File: config.mk
export PLATFORM = ihp-sg13g2
export DESIGN_NAME = ff_pipe
export DESIGN_NICKNAME = d
export VERILOG_FILES = /design/src/rtl/ff_pipe.sv
export SDC_FILE = /design/constraint.sdc
export NUM_CORES = 1
export LEC_CHECK = 0
export BUFFER_PORTS_ARGS = -buffer_cell sg13g2_buf_2
export CORE_ASPECT_RATIO = 2
export CORE_MARGIN = 20
export CORE_UTILIZATION = 50
export CTS_BUF_LIST = sg13g2_buf_2 sg13g2_buf_4 sg13g2_buf_8
export CTS_CLUSTER_DIAMETER = 40
export DETAILED_ROUTE_END_ITERATION = 12
export HOLD_SLACK_MARGIN = 0.08
export PLACE_DENSITY = 0.77
export SYNTH_ARGS = -nofsm -noshare
export SYNTH_HDL_FRONTEND = slang
export SYNTH_SLANG_ARGS = --single-unit
File: constraint.sdc
create_clock -name Clk_CI -period 2.9 [get_ports Clk_CI]
set_clock_uncertainty 0.05 [all_clocks]
set_input_delay 0.29 -clock Clk_CI [delete_from_list [all_inputs] [get_ports Clk_CI]]
set_output_delay 0.29 -clock Clk_CI [all_outputs]
set_load 0.01 [all_outputs]
File: src/rtl/ff_pipe.sv
// ff_pipe: elastic register pipeline carrying NUM_CH signed channels through
// DEPTH register stages under a valid/ready handshake. Bubbles collapse,
// backpressure stalls only full stages, and a synchronous flush empties it.
//
// Ports:
//   Clk_CI       clock, all state updates on posedge
//   Rst_RI       asynchronous active-high reset (clears valids, data, count)
//   Flush_SI     synchronous flush, discards all held beats
//   InValid_SI   upstream beat valid
//   InReady_SO   pipe can accept a beat this cycle
//   D_DI         packed input beat, channel k at [k*DATA_WIDTH +: DATA_WIDTH]
//   OutValid_SO  output beat valid
//   OutReady_SI  downstream accepts output beat
//   Q_DO         packed output beat (registered), same packing as D_DI
//   Cnt_DO       number of valid beats held (0..DEPTH)
module ff_pipe #(
  parameter int unsigned DATA_WIDTH = 10,
  parameter int unsigned NUM_CH     = 4,
  parameter int unsigned DEPTH      = 3,
  parameter int unsigned CNT_W      = $clog2(DEPTH + 1)
) (
  input  logic                         Clk_CI,
  input  logic                         Rst_RI,
  input  logic                         Flush_SI,
  input  logic                         InValid_SI,
  output logic                         InReady_SO,
  input  logic [NUM_CH*DATA_WIDTH-1:0] D_DI,
  output logic                         OutValid_SO,
  input  logic                         OutReady_SI,
  output logic [NUM_CH*DATA_WIDTH-1:0] Q_DO,
  output logic [CNT_W-1:0]             Cnt_DO
);

  localparam int unsigned W = NUM_CH * DATA_WIDTH;

  logic [DEPTH-1:0] r_v;
  logic [W-1:0]     r_data [DEPTH];
  logic [CNT_W-1:0] r_cnt;

  logic [DEPTH-1:0] w_rdy;
  logic [DEPTH-1:0] w_vin;
  logic [W-1:0]     w_din [DEPTH];
  logic             w_acc;
  logic             w_in_hs;
  logic             w_out_hs;

  // Ready chain, walked from the output side back to the input side through
  // a running term so no vector bit depends on another bit of itself.
  always_comb begin
    w_rdy = '0;
    w_acc = OutReady_SI;
    for (int unsigned j = 0; j < DEPTH; j++) begin
      w_acc             = ~r_v[DEPTH-1-j] | w_acc;
      w_rdy[DEPTH-1-j]  = w_acc;
    end
  end

  // Source of each stage: the input port for stage 0, the previous stage otherwise.
  always_comb begin
    w_vin    = '0;
    w_vin[0] = InValid_SI & ~Flush_SI;
    w_din[0] = D_DI;
    for (int unsigned i = 1; i < DEPTH; i++) begin
      w_vin[i] = r_v[i-1];
      w_din[i] = r_data[i-1];
    end
  end

  assign InReady_SO  = w_rdy[0] & ~Flush_SI;
  assign OutValid_SO = r_v[DEPTH-1] & ~Flush_SI;
  assign Q_DO        = r_data[DEPTH-1];
  assign Cnt_DO      = r_cnt;

  assign w_in_hs  = InValid_SI & InReady_SO;
  assign w_out_hs = OutValid_SO & OutReady_SI;

  always_ff @(posedge Clk_CI or posedge Rst_RI) begin
    if (Rst_RI) begin
      r_v   <= '0;
      r_cnt <= '0;
      for (int unsigned i = 0; i < DEPTH; i++) begin
        r_data[i] <= '0;
      end
    end else begin
      for (int unsigned i = 0; i < DEPTH; i++) begin
        if (Flush_SI) begin
          r_v[i] <= 1'b0;
        end else if (w_rdy[i]) begin
          r_v[i] <= w_vin[i];
        end
        // Data only moves with a valid beat, so bubbles never toggle it;
        // a flush leaves data untouched.
        if (w_rdy[i] && w_vin[i] && !Flush_SI) begin
          r_data[i] <= w_din[i];
        end
      end

      if (Flush_SI) begin
        r_cnt <= '0;
      end else if (w_in_hs && !w_out_hs) begin
        r_cnt <= r_cnt + CNT_W'(1);
      end else if (w_out_hs && !w_in_hs) begin
        r_cnt <= r_cnt - CNT_W'(1);
      end
    end
  end

endmodule
File: ihp-sg13g2_excerpts/config.mk
# Excerpt of ihp-sg13g2/config.mk
# A value set with ?= is a default, which the design's own settings replace.
export DONT_USE_CELLS += \
sg13g2_lgcp_1 \
sg13g2_sighold \
sg13g2_slgcp_1 \
sg13g2_dfrbp_2
export CORE_MARGIN ?= 17.5
export PLACE_DENSITY ?= 0.65
export MIN_ROUTING_LAYER    ?= Metal2
export MAX_ROUTING_LAYER    ?= Metal5
File: ihp-sg13g2_excerpts/tech.lef
# Excerpt of ihp-sg13g2/lef/sg13g2_tech.lef
LAYER Metal2
  TYPE ROUTING ;
  DIRECTION VERTICAL ;
  PITCH 0.48 ;
  WIDTH 0.20 ;
END Metal2
LAYER Metal3
  TYPE ROUTING ;
  DIRECTION HORIZONTAL ;
  PITCH 0.42 ;
  WIDTH 0.20 ;
END Metal3
LAYER Metal4
  TYPE ROUTING ;
  DIRECTION VERTICAL ;
  PITCH 0.48 ;
  WIDTH 0.20 ;
END Metal4
LAYER Metal5
  TYPE ROUTING ;
  DIRECTION HORIZONTAL ;
  PITCH 0.42 ;
  WIDTH 0.20 ;
END Metal5
# Excerpt of ihp-sg13g2/lef/sg13g2_stdcell.lef
SITE CoreSite
  CLASS CORE ;
  SIZE 0.48 BY 3.78 ;
END CoreSite
File: ihp-sg13g2_excerpts/setRC.tcl
# Excerpt of ihp-sg13g2/setRC.tcl
# kohm/um and pF/um, for estimates until the routed wires are extracted.
set_layer_rc -layer Metal2 -resistance 2.53519E-03 -capacitance 1.69121E-04
set_layer_rc -layer Metal3 -resistance 1.54329E-03 -capacitance 1.82832E-04
set_layer_rc -layer Metal4 -resistance 6.31424E-04 -capacitance 1.66454E-04
set_layer_rc -layer Metal5 -resistance 6.84051E-04 -capacitance 8.57431E-05
set_wire_rc -signal -resistance 2.07259E-03 -capacitance 1.73072E-04
set_wire_rc -clock -resistance 2.48603E-03 -capacitance 1.44812E-04
File: ihp-sg13g2_excerpts/cells.lib
/* An excerpt, not the whole library; the values are those that the flow read. It holds, for a
   selection of cell families, the type with the most instances after synthesis of run 1. Some cells
   of the worst setup path after synthesis of run 1 are included. Some of that path's arcs have
   their delay table, with only the index points near the path's slews and loads. Where several
   tables fit an arc's edges, the slowest sets its delay; tables that set no delay on this path are
   left out. The other tables are samples, cut to their first index points. Everything else is left
   out. */
/* ihp-sg13g2/lib/sg13g2_stdcell_typ_1p20V_25C.lib */
library (sg13g2_stdcell_typ_1p20V_25C) {
  delay_model : table_lookup;
  capacitive_load_unit (1,pf);
  leakage_power_unit : "1pW";
  time_unit : "1ns";
  voltage_unit : "1V";
  nom_temperature : 25;
  nom_voltage : 1.2;
  operating_conditions (sg13g2_stdcell_typ_1p20V_25C) {
    process : 1;
    temperature : 25;
    voltage : 1.2;
  }
  power_lut_template (POWER_7x7ds1) {
    variable_1 : input_transition_time;
    variable_2 : total_output_net_capacitance;
  }
  lu_table_template (TIMING_DELAY_7x7ds1) {
    variable_1 : input_net_transition;
    variable_2 : total_output_net_capacitance;
  }
  power_lut_template (passive_POWER_7x1ds1) {
    variable_1 : input_transition_time;
  }
  cell (sg13g2_buf_1) {
    area : 7.2576;
    cell_leakage_power : 110.317;
    pin (X) {
      direction : "output";
      function : "A";
    }
    pin (A) {
      direction : "input";
      capacitance : 0.00226339;
      rise_capacitance : 0.00229273;
      fall_capacitance : 0.00223405;
    }
  }
  cell (sg13g2_buf_8) {
    area : 23.5872;
    pin (X) {
      direction : "output";
      function : "A";
      timing () {
        related_pin : "A";
        timing_sense : positive_unate;
        timing_type : combinational;
        cell_rise (TIMING_DELAY_7x7ds1) {
          index_1 ("0.0186, 0.0966, 0.174");
          index_2 ("0.001, 0.1872");
          values ( \
            "0.0558704, 0.128711", \
            "0.0936785, 0.167695", \
            "0.118276, 0.194256" \
          );
        }
      }
    }
    pin (A) {
      direction : "input";
      capacitance : 0.00856578;
      rise_capacitance : 0.00870885;
      fall_capacitance : 0.00842272;
    }
  }
  cell (sg13g2_dfrbpq_1) {
    area : 48.9888;
    cell_leakage_power : 510.516;
    pin (Q) {
      direction : "output";
      function : "IQ";
    }
    pin (CLK) {
      direction : "input";
      capacitance : 0.00276968;
      rise_capacitance : 0.00296935;
      fall_capacitance : 0.00253673;
      internal_power () {
        rise_power (passive_POWER_7x1ds1) {
          index_1 ("0.0186, 0.0966, 0.174");
          values ( \
            "0.0110468, 0.0106605, 0.0106869" \
          );
        }
      }
    }
    pin (D) {
      direction : "input";
      capacitance : 0.00141962;
      rise_capacitance : 0.00140953;
      fall_capacitance : 0.00142972;
    }
    pin (RESET_B) {
      direction : "input";
      capacitance : 0.00508666;
      rise_capacitance : 0.00509659;
      fall_capacitance : 0.00507838;
    }
    ff (IQ,IQN) {
      clear : "RESET_B'";
      clocked_on : "CLK";
      next_state : "D";
    }
  }
  cell (sg13g2_mux2_1) {
    area : 18.144;
    cell_leakage_power : 246.339;
    pin (X) {
      direction : "output";
      function : "(!S*A0)+(S*A1)";
      internal_power () {
        related_pin : "S";
        rise_power (POWER_7x7ds1) {
          index_1 ("0.0186, 0.0966");
          index_2 ("0.001, 0.0234, 0.039");
          values ( \
            "0.00907677, 0.00945737, 0.00948487", \
            "0.00898543, 0.00934673, 0.00940513" \
          );
        }
      }
    }
    pin (A0) {
      direction : "input";
      capacitance : 0.00278055;
      rise_capacitance : 0.00282301;
      fall_capacitance : 0.00273808;
    }
    pin (A1) {
      direction : "input";
      capacitance : 0.00288461;
      rise_capacitance : 0.0029269;
      fall_capacitance : 0.00284232;
    }
    pin (S) {
      direction : "input";
      capacitance : 0.00505031;
      rise_capacitance : 0.00509659;
      fall_capacitance : 0.00500403;
    }
  }
  cell (sg13g2_mux2_2) {
    area : 19.9584;
    pin (X) {
      direction : "output";
      function : "(!S*A0)+(S*A1)";
      timing () {
        related_pin : "S";
        timing_sense : negative_unate;
        timing_type : combinational;
        when : "(A0 * !A1)";
        cell_fall (TIMING_DELAY_7x7ds1) {
          index_1 ("0.0186, 0.0966");
          index_2 ("0.001, 0.0468");
          values ( \
            "0.15996, 0.238554", \
            "0.193317, 0.272163" \
          );
        }
      }
    }
    pin (A0) {
      direction : "input";
      capacitance : 0.00277208;
      rise_capacitance : 0.00281155;
      fall_capacitance : 0.0027326;
    }
    pin (A1) {
      direction : "input";
      capacitance : 0.00287527;
      rise_capacitance : 0.00291488;
      fall_capacitance : 0.00283566;
    }
    pin (S) {
      direction : "input";
      capacitance : 0.00504218;
      rise_capacitance : 0.0050886;
      fall_capacitance : 0.00499575;
    }
  }
  cell (sg13g2_nand3b_1) {
    area : 12.7008;
    pin (Y) {
      direction : "output";
      function : "!(!A_N*B*C)";
      timing () {
        related_pin : "A_N";
        timing_sense : positive_unate;
        timing_type : combinational;
        cell_fall (TIMING_DELAY_7x7ds1) {
          index_1 ("0.0186, 0.0966");
          index_2 ("0.001, 0.0234");
          values ( \
            "0.0761481, 0.214057", \
            "0.107709, 0.245637" \
          );
        }
      }
    }
    pin (A_N) {
      direction : "input";
      capacitance : 0.00222256;
      rise_capacitance : 0.00225252;
      fall_capacitance : 0.00219259;
    }
    pin (B) {
      direction : "input";
      capacitance : 0.00297309;
      rise_capacitance : 0.00307879;
      fall_capacitance : 0.00286738;
    }
    pin (C) {
      direction : "input";
      capacitance : 0.00298984;
      rise_capacitance : 0.00311115;
      fall_capacitance : 0.00286853;
    }
  }
  cell (sg13g2_nor2b_1) {
    area : 9.072;
    cell_leakage_power : 130.258;
    pin (Y) {
      direction : "output";
      function : "!(A+!B_N)";
    }
    pin (A) {
      direction : "input";
      capacitance : 0.00292348;
      rise_capacitance : 0.00299738;
      fall_capacitance : 0.00284958;
    }
    pin (B_N) {
      direction : "input";
      capacitance : 0.00226593;
      rise_capacitance : 0.00229613;
      fall_capacitance : 0.00223574;
    }
  }
  cell (sg13g2_o21ai_1) {
    area : 9.072;
    pin (Y) {
      direction : "output";
      function : "!((A1+A2)*B1)";
      timing () {
        related_pin : "A2";
        timing_sense : negative_unate;
        timing_type : combinational;
        cell_rise (TIMING_DELAY_7x7ds1) {
          index_1 ("0.0186, 0.0966, 0.174");
          index_2 ("0.001, 0.0234");
          values ( \
            "0.0584838, 0.216364", \
            "0.0878974, 0.251992", \
            "0.108542, 0.286795" \
          );
        }
      }
    }
    pin (A1) {
      direction : "input";
      capacitance : 0.00337155;
      rise_capacitance : 0.00346418;
      fall_capacitance : 0.00327892;
    }
    pin (A2) {
      direction : "input";
      capacitance : 0.0033406;
      rise_capacitance : 0.00352754;
      fall_capacitance : 0.00315366;
    }
    pin (B1) {
      direction : "input";
      capacitance : 0.00320963;
      rise_capacitance : 0.00329962;
      fall_capacitance : 0.00311964;
    }
  }
}
* Word-level counts from Yosys, hierarchy flattened *
Cells that the tools add are included.

operators by class
  reductions and logical operators = 15
  bitwise operators = 12
  muxes and demuxes = 9
  $add $sub $neg = 2

operators by type and width
  operator                                                             count
  1-bit logical AND                                                    8
  1-bit two-way mux                                                    6
  2-bit two-way mux                                                    3
  2-bit nonzero test                                                   3
  1-bit bitwise AND                                                    5
  1-bit NOT                                                            4
  1-bit zero test                                                      3
  1-bit OR                                                             3
  3-bit nonzero test                                                   1
  2-bit by 1-bit adder with 2-bit output (second input constant)       1
  2-bit by 1-bit subtractor with 2-bit output (second input constant)  1

word-level totals
  input port bits = 45
  bits in registers = 125

* Logic depth before layout (Yosys ltp) *
Gate-level depths: netlist of run 1.

  word-level depth = 11
  depth in mapped cells = 6
  gate-level depth less buffers = 4

* Least setup slack after synthesis of run 1 *
No wires, ideal clock.

  kind = input-to-reg
  from = in OutReady_SI
  to = reg r_data[100] (netlist bit)
  stages = 5
  library setup time = 123 ps
  setup slack = 1773 ps
  path buffers = 2
  data arrival time = 955 ps
  data required time = 2727 ps
  cells stage by stage = nand3b_1 > o21ai_1 > buf_8 > buf_8 > mux2_2

between the ends
  longest elaborated chain between the ends = 5

ends and longest elaborated chain
  item                            RTL line  source
  start, declared                 29        input logic OutReady_SI,
  1-bit OR (3 in a row)           53        w_acc = ~r_v[DEPTH-1-j] | w_acc;
  1-bit logical AND (2 in a row)  93        if (w_rdy[i] && w_vin[i] && !Flush_SI) begin
  end signal, assigned by index   94        r_data[i] <= w_din[i];
  end, declared                   37        logic [W-1:0] r_data [DEPTH];

Every way passes these cells.
A chain may end at the register's enable or synchronous reset.

* Final worst setup path of run 1 *
  from = reg r_v[2]
  to = reg r_data[103] (netlist bit)

between the ends
  longest elaborated chain between the ends = 6

ends and longest elaborated chain
  item                             RTL line  source
  start, declared                  36        logic [DEPTH-1:0] r_v;
  start signal, assigned by index  89        r_v[i] <= w_vin[i];
  1-bit NOT                        53
  1-bit OR (3 in a row)            53
  1-bit logical AND (2 in a row)   93

Every way passes these cells.

* The excerpt's cells in the synthesized netlist of run 1 *
instances and area
  cell type                      count  area (µm²)
  dfrbpq_1                       125    6123.6
  mux2_1                         89     1614.8
  buf_1                          40     290.3
  mux2_2                         31     618.7
  buf_8                          13     306.6
  nor2b_1                        6      54.4
  nand3b_1                       4      50.8
  o21ai_1                        3      27.2
  types not in the excerpt (10)  21     190.5
  total                          332    9277.0

* Worst setup path after synthesis of run 1, arc by arc *
No wires, ideal clock.

launch
  kind = input-to-reg
  arrival at the input port = 0.2900 ns

arc by arc
  cell type  timing arc  transitions   input slew (ns)  output load (pF)  cell delay (ns)
  nand3b_1   A_N -> Y    fall -> fall  0.0000           0.0113            0.1318
  o21ai_1    A2 -> Y     fall -> rise  0.1200           0.0087            0.1521
  buf_8      A -> X      rise -> rise  0.1327           0.0485            0.1243
  buf_8      A -> X      rise -> rise  0.0420           0.0509            0.0868
  mux2_2     S -> X      rise -> fall  0.0394           0.0014            0.1696

at the end point
  data arrival time = 0.9546 ns
  data required time = 2.7271 ns
  setup slack = 1.7725 ns

==> results.json, run 1 <==
{
  "status": "finished, violations left",
  "violations": "max-fanout violations",
  "grt_pass1_vias": 3053,
  "max_freq_mhz": 580,
  "startpoint_type": "flip-flop",
  "dr.pass1.iters": 4,
  "endpoint_kind": "flip-flop",
  "clk_latency_ns": 0.30,
  "postPlaceCellArea_um2": 9730,
  "setup_ws_ns": 1.17,
  "grtUsagemetal4_pct": 0,
  "hp-class": "in -> reg",
  "synthToLayoutAreaGrowth_pct": 17.5,
  "fin_area_um2": 10900,
  "synth_commonest_cells": "dfrbpq_1 (125), mux2_1 (89), buf_1 (40)",
  "cts-resized-gates": 0,
  "die_area_um2": 31700,
  "cp.arrival_ns": 1.85,
  "drcViolationCount": 0,
  "vdd_drop_max_v": 0.00434,
  "initial_core_util_pct": 51.1,
  "cts_tree": "done",
  "grtUsagemetal2_pct": 17.0,
  "p_leak_nw": 548,
  "nFillCells": 853,
  "syn_area_per_cell_um2": 27.9,
  "ys.flop_type": "dfrbpq_1",
  "ant_nets": 0,
  "finalCritPeriodShare_pct": 59.5,
  "diodes": 0,
  "grt_max_degree": 17,
  "yosys.cell_count.top_type": "dfrbpq_1",
  "grt_pass1_wl_um": 22300,
  "rows": 50,
  "powerDensity_nw_per_um2": 506,
  "setup_viol": 0,
  "yosys_warnings": 1,
  "post_drt_wl_per_cell_um": 32.2,
  "clock_path_buffers": 3,
  "tightest_slew_ns": 0.499,
  "grt_util_all_layers_pct": 6.59,
  "coreArea_um2": 18100,
  "io_buffers": 88,
  "drtIter0Drc": 139,
  "hold_violations": 0,
  "synth_area_leader_cell": "dfrbpq_1",
  "place_congestion": 0.508,
  "dieWidth_um": 136,
  "tap_cells": 0,
  "min_period_ns": 1.73,
  "whs_ns": 0.112,
  "path_max_fanout": 8,
  "power_mw": 5.52,
  "ioPinCount": 89,
  "nets": 498,
  "cts_buffers": 49,
  "dp_slack_ns": 0.999,
  "synth.top_cell.area_share_pct": 66.0,
  "top_usage_layer": "Metal2",
  "postCtsHoldBufs": 0,
  "chipHeight_um": 233,
  "rsz0062_at_grt": "no",
  "maxCapViolations": 0,
  "cts_setup_buffers": 0,
  "yosysSeqAreaShare_pct": 66.0,
  "ys_ff_latch": 125,
  "required_ns": 3.02,
  "fanout_violations": 1,
  "timing.slew.headroom_pct": 80.1,
  "antenna_found_initial": 0,
  "worstSetupPathType": "reg -> reg",
  "layout-drive-gt1-share_pct": 37.9,
  "ys_types": 18,
  "vias": 2729,
  "root_buffer": "buf_8",
  "dp_hpwl_um": 11000,
  "clock-sinks": 125,
  "slew_viol_final": 0,
  "grt_util_metal3_pct": 10.0,
  "routed_wirelength_um": 14600,
  "synth_area_um2": 9280,
  "path_clk_slew_ns": 0.02,
  "globalRouteOverflowTotal": 0,
  "syn_nets": 377,
  "ys_top_cells_by_area": "dfrbpq_1 (66%), mux2_1 (17%), mux2_2 (6.7%), buf_8 (3.3%), buf_1 (3.1%)",
  "final.setup.tns_ns": 0,
  "r2r_slack_ns": 1.17,
  "cts_max_level": 5,
  "syn_inst": 332,
  "vias_per_cell": 6.01
}
## registers in the layout (all words and copies together) (netlist names)
name,count
Cnt_DO,2
Q_DO,40
r_data,80
r_v,3
## cells by family after synthesis
kind of cell / count (synthesis) / synth area share, %
XOR/XNOR: 2 / 0.313
flip-flops: 125 / 66.0
buffers and inverters: 60 / 6.98
AND/OR/NAND/NOR: 19 / 2.03
AO/OA/AOI/OAI: 6 / 0.587
multiplexers: 120 / 24.1
## layout make-up
| type | count | area [um2] | share of cell area, % |
|---|---|---|---|
| clock buffer | 49 | 1160 | 10.6 |
| clock inverter | 3 | 16.3 | 0.150 |
| inverter | 5 | 27.2 | 0.250 |
| multi-input combinational | 147 | 2510 | 23.0 |
| sequential | 125 | 6120 | 56.2 |
| timing repair buffer | 125 | 1070 | 9.82 |
## stage by stage
step | std cells | util, %
after floorplan | 332 | -
after global placement | 402 | 53.6
after detailed placement | 402 | 53.6
after CTS | 454 | 60.1
after global routing | 454 | 60.1
final | 454 | 60.1
## layout by cell type (no fill, tap or decap)
cell type / instances
o21ai_1: 3
nor2b_1: 6
nor2_1: 4
nor3_2: 1
inv_1: 8
dfrbpq_1: 125
mux2_2: 31
or2_2: 1
buf_8: 49
and2_1: 2
nand2b_1: 1
buf_1: 35
buf_2: 90
nand3b_1: 4
xnor2_1: 2
a21oi_1: 3
mux2_1: 89
## final timing paths
path,cells past startpoint,end,startpoint
max,5,r_data[103],r_v[2]
min,2,r_v[0],Flush_SI
max reg2reg,5,r_data[103],r_v[2]
min reg2reg,1,r_data[53],r_data[93]
max in group asynchronous,5,r_data[112],Rst_RI
min in group asynchronous,2,r_data[96],Rst_RI
## report_power, final
part / switching (mW) / internal, mW
sequential: 0.166 / 2.95
combinational: 0.221 / 0.382
clock: 0.568 / 1.24
## worst max-delay path, stage by stage (launching register included)
cell      delay (ns)
dfrbpq_1        0.22
nand3b_1        0.17
o21ai_1         0.45
buf_2           0.26
buf_1           0.23
mux2_2          0.23
## routing by layer
metal	wire length (um)	share of wire (%)
Metal2	8210	56
Metal3	6270	43
Metal4	160	1.1
Metal5	0	0
Note: power is estimated with default switching activity, not from simulation.
==> inputs of run 2 (changes only) <==
--- a/config.mk
+++ b/config.mk
@@ -13,7 +13,7 @@
 export CTS_CLUSTER_DIAMETER = 40
 export DETAILED_ROUTE_END_ITERATION = 12
 export HOLD_SLACK_MARGIN = 0.08
-export PLACE_DENSITY = 0.77
+export PLACE_DENSITY = 0.74
 export SYNTH_ARGS = -nofsm -noshare
 export SYNTH_HDL_FRONTEND = slang
 export SYNTH_SLANG_ARGS = --single-unit
==> constraint.sdc (replaced) <==
create_clock -name Clk_CI -period 1.61 [get_ports Clk_CI]
set_clock_uncertainty 0.05 [all_clocks]
set_input_delay 0.161 -clock Clk_CI [delete_from_list [all_inputs] [get_ports Clk_CI]]
set_output_delay 0.161 -clock Clk_CI [all_outputs]
set_load 0.01 [all_outputs]
==> run 2 against run 1 <==
The flow still finishes with violations (max-fanout violations). Largest cell class unchanged. Worst hold slack improved by 0.055 ns. Global-route usage rose by 0.49 points. Wire length rose by 7.4%. Sequential power rose by 80%. Final cell count rose by 12%. Register-to-register slack got worse by 0.88 ns. Sequential cell count did not move. Worst setup slack got worse by 0.98 ns. Via count rose by 9.2%. Combinational power rose by 95%. First-iteration DRC count fell by 7.2%. Critical path depth rose by 2.
==> results.json, run 2 (same netlist as run 1, synthesis figures left out) <==
{
  "status": "finished, violations left",
  "violations": "max-fanout violations",
  "clock-sinks": 125,
  "cp.arrival_ns": 1.55,
  "clk_latency_ns": 0.30,
  "setup_viol": 0,
  "power_mw": 10.0,
  "final.setup.tns_ns": 0,
  "ant_nets": 0,
  "crit_buf_inv": 4,
  "ioPinCount": 89,
  "initial_core_util_pct": 51.1,
  "chipHeight_um": 233,
  "worstSetupPathType": "in -> reg",
  "tap_cells": 0,
  "drcViolationCount": 0,
  "endpoint_kind": "flip-flop",
  "hp-class": "in -> reg",
  "powerDensity_nw_per_um2": 857,
  "maxCapViolations": 0,
  "die_area_um2": 31700,
  "required_ns": 1.74,
  "slew_viol_final": 0,
  "layout_commonest_cell": "dfrbpq_1",
  "setup_ws_ns": 0.193,
  "placed_cells": 415,
  "grt_pass1_vias": 3330,
  "tightest_slew_ns": 0.242,
  "vias_per_cell": 5.85,
  "io_buffers": 88,
  "startpoint": "OutReady_SI",
  "hold_violations": 0,
  "layout-drive-gt1-share_pct": 35.2,
  "dr.pass1.iters": 4,
  "path_clk_slew_ns": 0.02,
  "antenna_found_initial": 0,
  "cts_tree": "done",
  "min_period_ns": 1.42,
  "clock_path_buffers": 3,
  "grt_util_all_layers_pct": 7.07,
  "nets": 553,
  "regMostFlops": "r_data",
  "drtIter0Drc": 129,
  "hp-start": "Flush_SI",
  "slowest_stage": "dlygate4sd3_1",
  "largest_reg_flops": 80,
  "rsz0062_at_grt": "no",
  "final_cell_mix": "dfrbpq_1 (125), buf_2 (93), mux2_1 (89)",
  "cp_cell_sequence": "dlygate4sd3_1, buf_2, nand3b_1, o21ai_1, buf_4, buf_1, mux2_2",
  "routed_wirelength_um": 15700,
  "fanout_violations": 1,
  "cts_max_level": 5,
  "post_drt_wl_per_cell_um": 30.9,
  "grt_max_degree": 17,
  "crit_family": "buffers and inverters",
  "cts_setup_buffers": 0,
  "max_stage_delay_ns": 0.36,
  "p_leak_nw": 512,
  "grt_pass1_wl_um": 24000,
  "max_freq_mhz": 706,
  "root_buffer": "buf_8",
  "cts_buffers": 49,
  "synthToLayoutAreaGrowth_pct": 26.2,
  "path_max_fanout": 8,
  "diodes": 0,
  "coreArea_um2": 18100,
  "vias": 2979,
  "vdd_drop_max_v": 0.00647,
  "dp_slack_ns": 0.255,
  "globalRouteOverflowTotal": 0,
  "place_congestion": 0.515,
  "dp_hpwl_um": 11300,
  "timing.slew.headroom_pct": 90.3,
  "rows": 50,
  "dieWidth_um": 136,
  "instances_no_fill": 509,
  "startpoint_type": "primary input",
  "r2r_start": "r_v[2]",
  "finalCritPeriodShare_pct": 88.0
}
==> run 2: cell type report <==
| type | instances | area [um2] |
|---|---|---|
| sequential | 125 | 6120 |
| fill | 811 | 6440 |
| clock buffer | 49 | 1160 |
| inverter | 5 | 29.0 |
| multi-input combinational | 147 | 2510 |
| timing repair buffer | 180 | 1880 |
| clock inverter | 3 | 16.3 |
==> run 2: path summary, 6_finish.rpt <==
kind | slack [ns] | cells after the start | to
min in group asynchronous | 0.18 | 3 | r_data[64]
min | 0.17 | 3 | Cnt_DO[0]
max reg2reg | 0.29 | 5 | r_data[113]
max in group asynchronous | 0.92 | 4 | r_data[89]
max | 0.19 | 7 | r_data[113]
min reg2reg | 0.26 | 1 | r_data[53]
==> run 2: tightest hold or removal path, delay by kind of cell <==
family                 cells  cell delay [ns]
buffers and inverters      2             0.26
and+or+nand+nor            1             0.06
==> run 2: per-layer routing <==
metal / track usage (%) / vias to the layer above / share of wire [%] / routed length [um]
Metal5: 0 / - / 0 / 0
Metal4: 0 / 0 / 0.37 / 58
Metal3: 10.2 / 21 / 41 / 6450
Metal2: 18.9 / 1385 / 59 / 9210
Metal1: - / 1573 / - / -
==> run 2: through the flow <==
stage	cell area, um2	hold WS, ns	utilization, %
after floorplan	9280	0.211	-
after global placement	9850	0.255	54.3
after detailed placement	9850	0.254	54.3
after CTS	11700	0.150	64.5
after global routing	11700	0.174	64.5
final	11700	0.167	64.5
==> run 2: report_power, final <==
part / total, mW / switching (mW) / internal, mW
combinational: 1.18 / 0.426 / 0.749
clock: 3.24 / 1.02 / 2.22
sequential: 5.61 / 0.304 / 5.31
total: 10.0 / 1.75 / 8.28
==> run 2: what timing repair did <==
| item | in CTS | in global routing |
|---|---|---|
| endpoints found under the hold margin | 42 | 0 |
| setup endpoints to repair | 0 | 0 |
| gates resized for setup | 0 | 0 |
| hold buffers | 42 | 0 |
==> inputs of run 3 (changes only) <==
==> config.mk (replaced) <==
export PLATFORM = ihp-sg13g2
export DESIGN_NAME = ff_pipe
export DESIGN_NICKNAME = d
export VERILOG_FILES = /design/src/rtl/ff_pipe.sv
export SDC_FILE = /design/constraint.sdc
export NUM_CORES = 1
export LEC_CHECK = 0
export CORE_ASPECT_RATIO = 2
export CORE_MARGIN = 20
export CORE_UTILIZATION = 50
export CTS_BUF_LIST = sg13g2_buf_2 sg13g2_buf_4 sg13g2_buf_8
export CTS_CLUSTER_DIAMETER = 40
export DETAILED_ROUTE_END_ITERATION = 12
export DONT_BUFFER_PORTS = 1
export HOLD_SLACK_MARGIN = 0.08
export PLACE_DENSITY = 0.69
export SYNTH_ARGS = -nofsm -noshare
export SYNTH_HDL_FRONTEND = slang
export SYNTH_SLANG_ARGS = --single-unit
==> run 3 against run 2 <==
Sequential cell count unchanged. Critical path depth fell by 1. Global-route usage is 0.40 points lower. Design area is 7.2% lower. Critical endpoint is now r_data[90]. Worst hold slack lost 0.051 ns. Critical path type unchanged. The run still ends with max-fanout violations unresolved. Sequential power rose by 3%. Non-clock buffer count shrank 94.
==> results.json, run 3 (same netlist as run 1, synthesis figures left out) <==
{
  "tap_cells": 0,
  "clock_path_buffers": 3,
  "timing.slew.headroom_pct": 89.4,
  "violations": "max-fanout violations",
  "chipHeight_um": 233,
  "fanout_violations": 1,
  "swShare_pct": 17.0,
  "r2r_start": "r_v[2]",
  "whs_endpoint": "Cnt_DO[0]",
  "layout_commonest_cell": "dfrbpq_1",
  "setup_viol": 0,
  "final_cell_mix": "dfrbpq_1 (125), mux2_1 (89), buf_8 (49)",
  "regMostFlops": "r_data",
  "grt_pass1_wl_um": 22400,
  "vdd_drop_max_v": 0.00848,
  "globalRouteOverflowTotal": 0,
  "worstSetupPathType": "in -> reg",
  "grt_util_all_layers_pct": 6.67,
  "rows": 50,
  "cts-resized-gates": 0,
  "min_period_ns": 1.40,
  "die_area_um2": 31700,
  "reg2reg_depth": 5,
  "vias": 2550,
  "wl_metal3_um": 6410,
  "grt_pass1_vias": 2972,
  "endpoint_kind": "flip-flop",
  "io_buffers": 0,
  "routed_wirelength_um": 14500,
  "final.setup.tns_ns": 0,
  "cp.arrival_ns": 1.53,
  "power_mw": 9.69,
  "grt_max_degree": 17,
  "power_frac_comb_pct": 7.1,
  "p_leak_nw": 561,
  "startpoint_type": "primary input",
  "seq_power_share_pct": 59.6,
  "power.share.clock_pct": 33.3,
  "setup_ws_ns": 0.206,
  "hp-class": "in -> reg",
  "hold_violations": 0,
  "cts_max_level": 5,
  "post_drt_wl_per_cell_um": 34.9,
  "coreArea_um2": 18100,
  "clk_latency_ns": 0.30,
  "nFillCells": 816,
  "drtIter0Drc": 117,
  "metal4WireLength_um": 27,
  "hp-start": "OutReady_SI",
  "status": "finished, violations left",
  "largest_reg_flops": 80,
  "r2r_slack_ns": 0.26,
  "dp_hpwl_um": 10300,
  "path_clk_slew_ns": 0.02,
  "ioPinCount": 89,
  "finalCritPeriodShare_pct": 87.2,
  "rsz0062_at_grt": "no",
  "cts_setup_buffers": 0,
  "maxCapViolations": 0,
  "nets": 459,
  "vias_per_cell": 6.14,
  "antenna_found_initial": 0,
  "postCtsHoldBufs": 43,
  "wl_metal2_um": 8050,
  "p_int_mw": 8.05,
  "dp_slack_ns": 0.266,
  "required_ns": 1.74,
  "fin_area_um2": 10900,
  "tightest_slew_ns": 0.267,
  "synthToLayoutAreaGrowth_pct": 17.2,
  "slew_viol_final": 0,
  "postPlaceCellArea_um2": 8990,
  "powerDensity_nw_per_um2": 892,
  "dr.pass1.iters": 4,
  "layout-drive-gt1-share_pct": 22.4,
  "cts_buffers": 49,
  "ant_nets": 0,
  "seq_area_um2": 6120,
  "cts_tree": "done",
  "drcViolationCount": 0,
  "hold_depth": 4,
  "place_congestion": 0.515,
  "clock-sinks": 125,
  "dieWidth_um": 136,
  "max_freq_mhz": 712,
  "multiInputGateArea_um2": 2510,
  "r2r-end": "r_data[90]",
  "diodes": 0,
  "root_buffer": "buf_8",
  "initial_core_util_pct": 51.1,
  "path_max_fanout": 8,
  "switchingPower_mw": 1.65,
  "fin_util_pct": 59.9
}
-- run 3: worst max path at each step --
stage	slack, ns	startpoint	end
floorplan	0.1	Rst_RI	Cnt_DO[0]
finish	0.21	OutReady_SI	r_data[90]
detailed placement	0.27	r_v[2]	r_data[92]
global route	0.13	OutReady_SI	r_data[92]
global placement	0.32	r_v[2]	r_data[94]
CTS	0.22	OutReady_SI	r_data[92]
-- run 3: worst max-delay path, cell delays in order --
cell and delay (ns):
dlygate4sd3_1 0.39, nand3b_1 0.19, o21ai_1 0.15, buf_2 0.17
buf_1 0.24, mux2_2 0.23
-- run 3: final cells by class --
type	instances	area share (%)
Inverter	5	0.267
Clock inverter	3	0.150
Multi-Input combinational cell	147	23.1
Sequential cell	125	56.3
Timing Repair Buffer	86	9.55
Clock buffer	49	10.6
-- run 3: metrics by stage --
stage	instances	hold WS, ns
after CTS	415	0.0948
after global routing	415	0.0994
after global placement	320	0.176
after floorplan	332	0.211
final	415	0.116
after detailed placement	320	0.182
-- run 3: per-layer routing --
metal | part of all wire, % | track usage (%)
Metal2 | 56 | 17.0
Metal3 | 44 | 10.3
Metal4 | 0.19 | 0
Metal5 | 0 | 0
-- run 3: power groups by stage --
stage	clock [mW]	combinational, mW	sequential (mW)
after floorplan	0	0.847	5.52
after global placement	0	0.598	5.80
after detailed placement	0	0.619	5.83
after CTS	3.27	0.694	5.81
after global routing	3.42	0.752	5.87
final	3.23	0.690	5.77
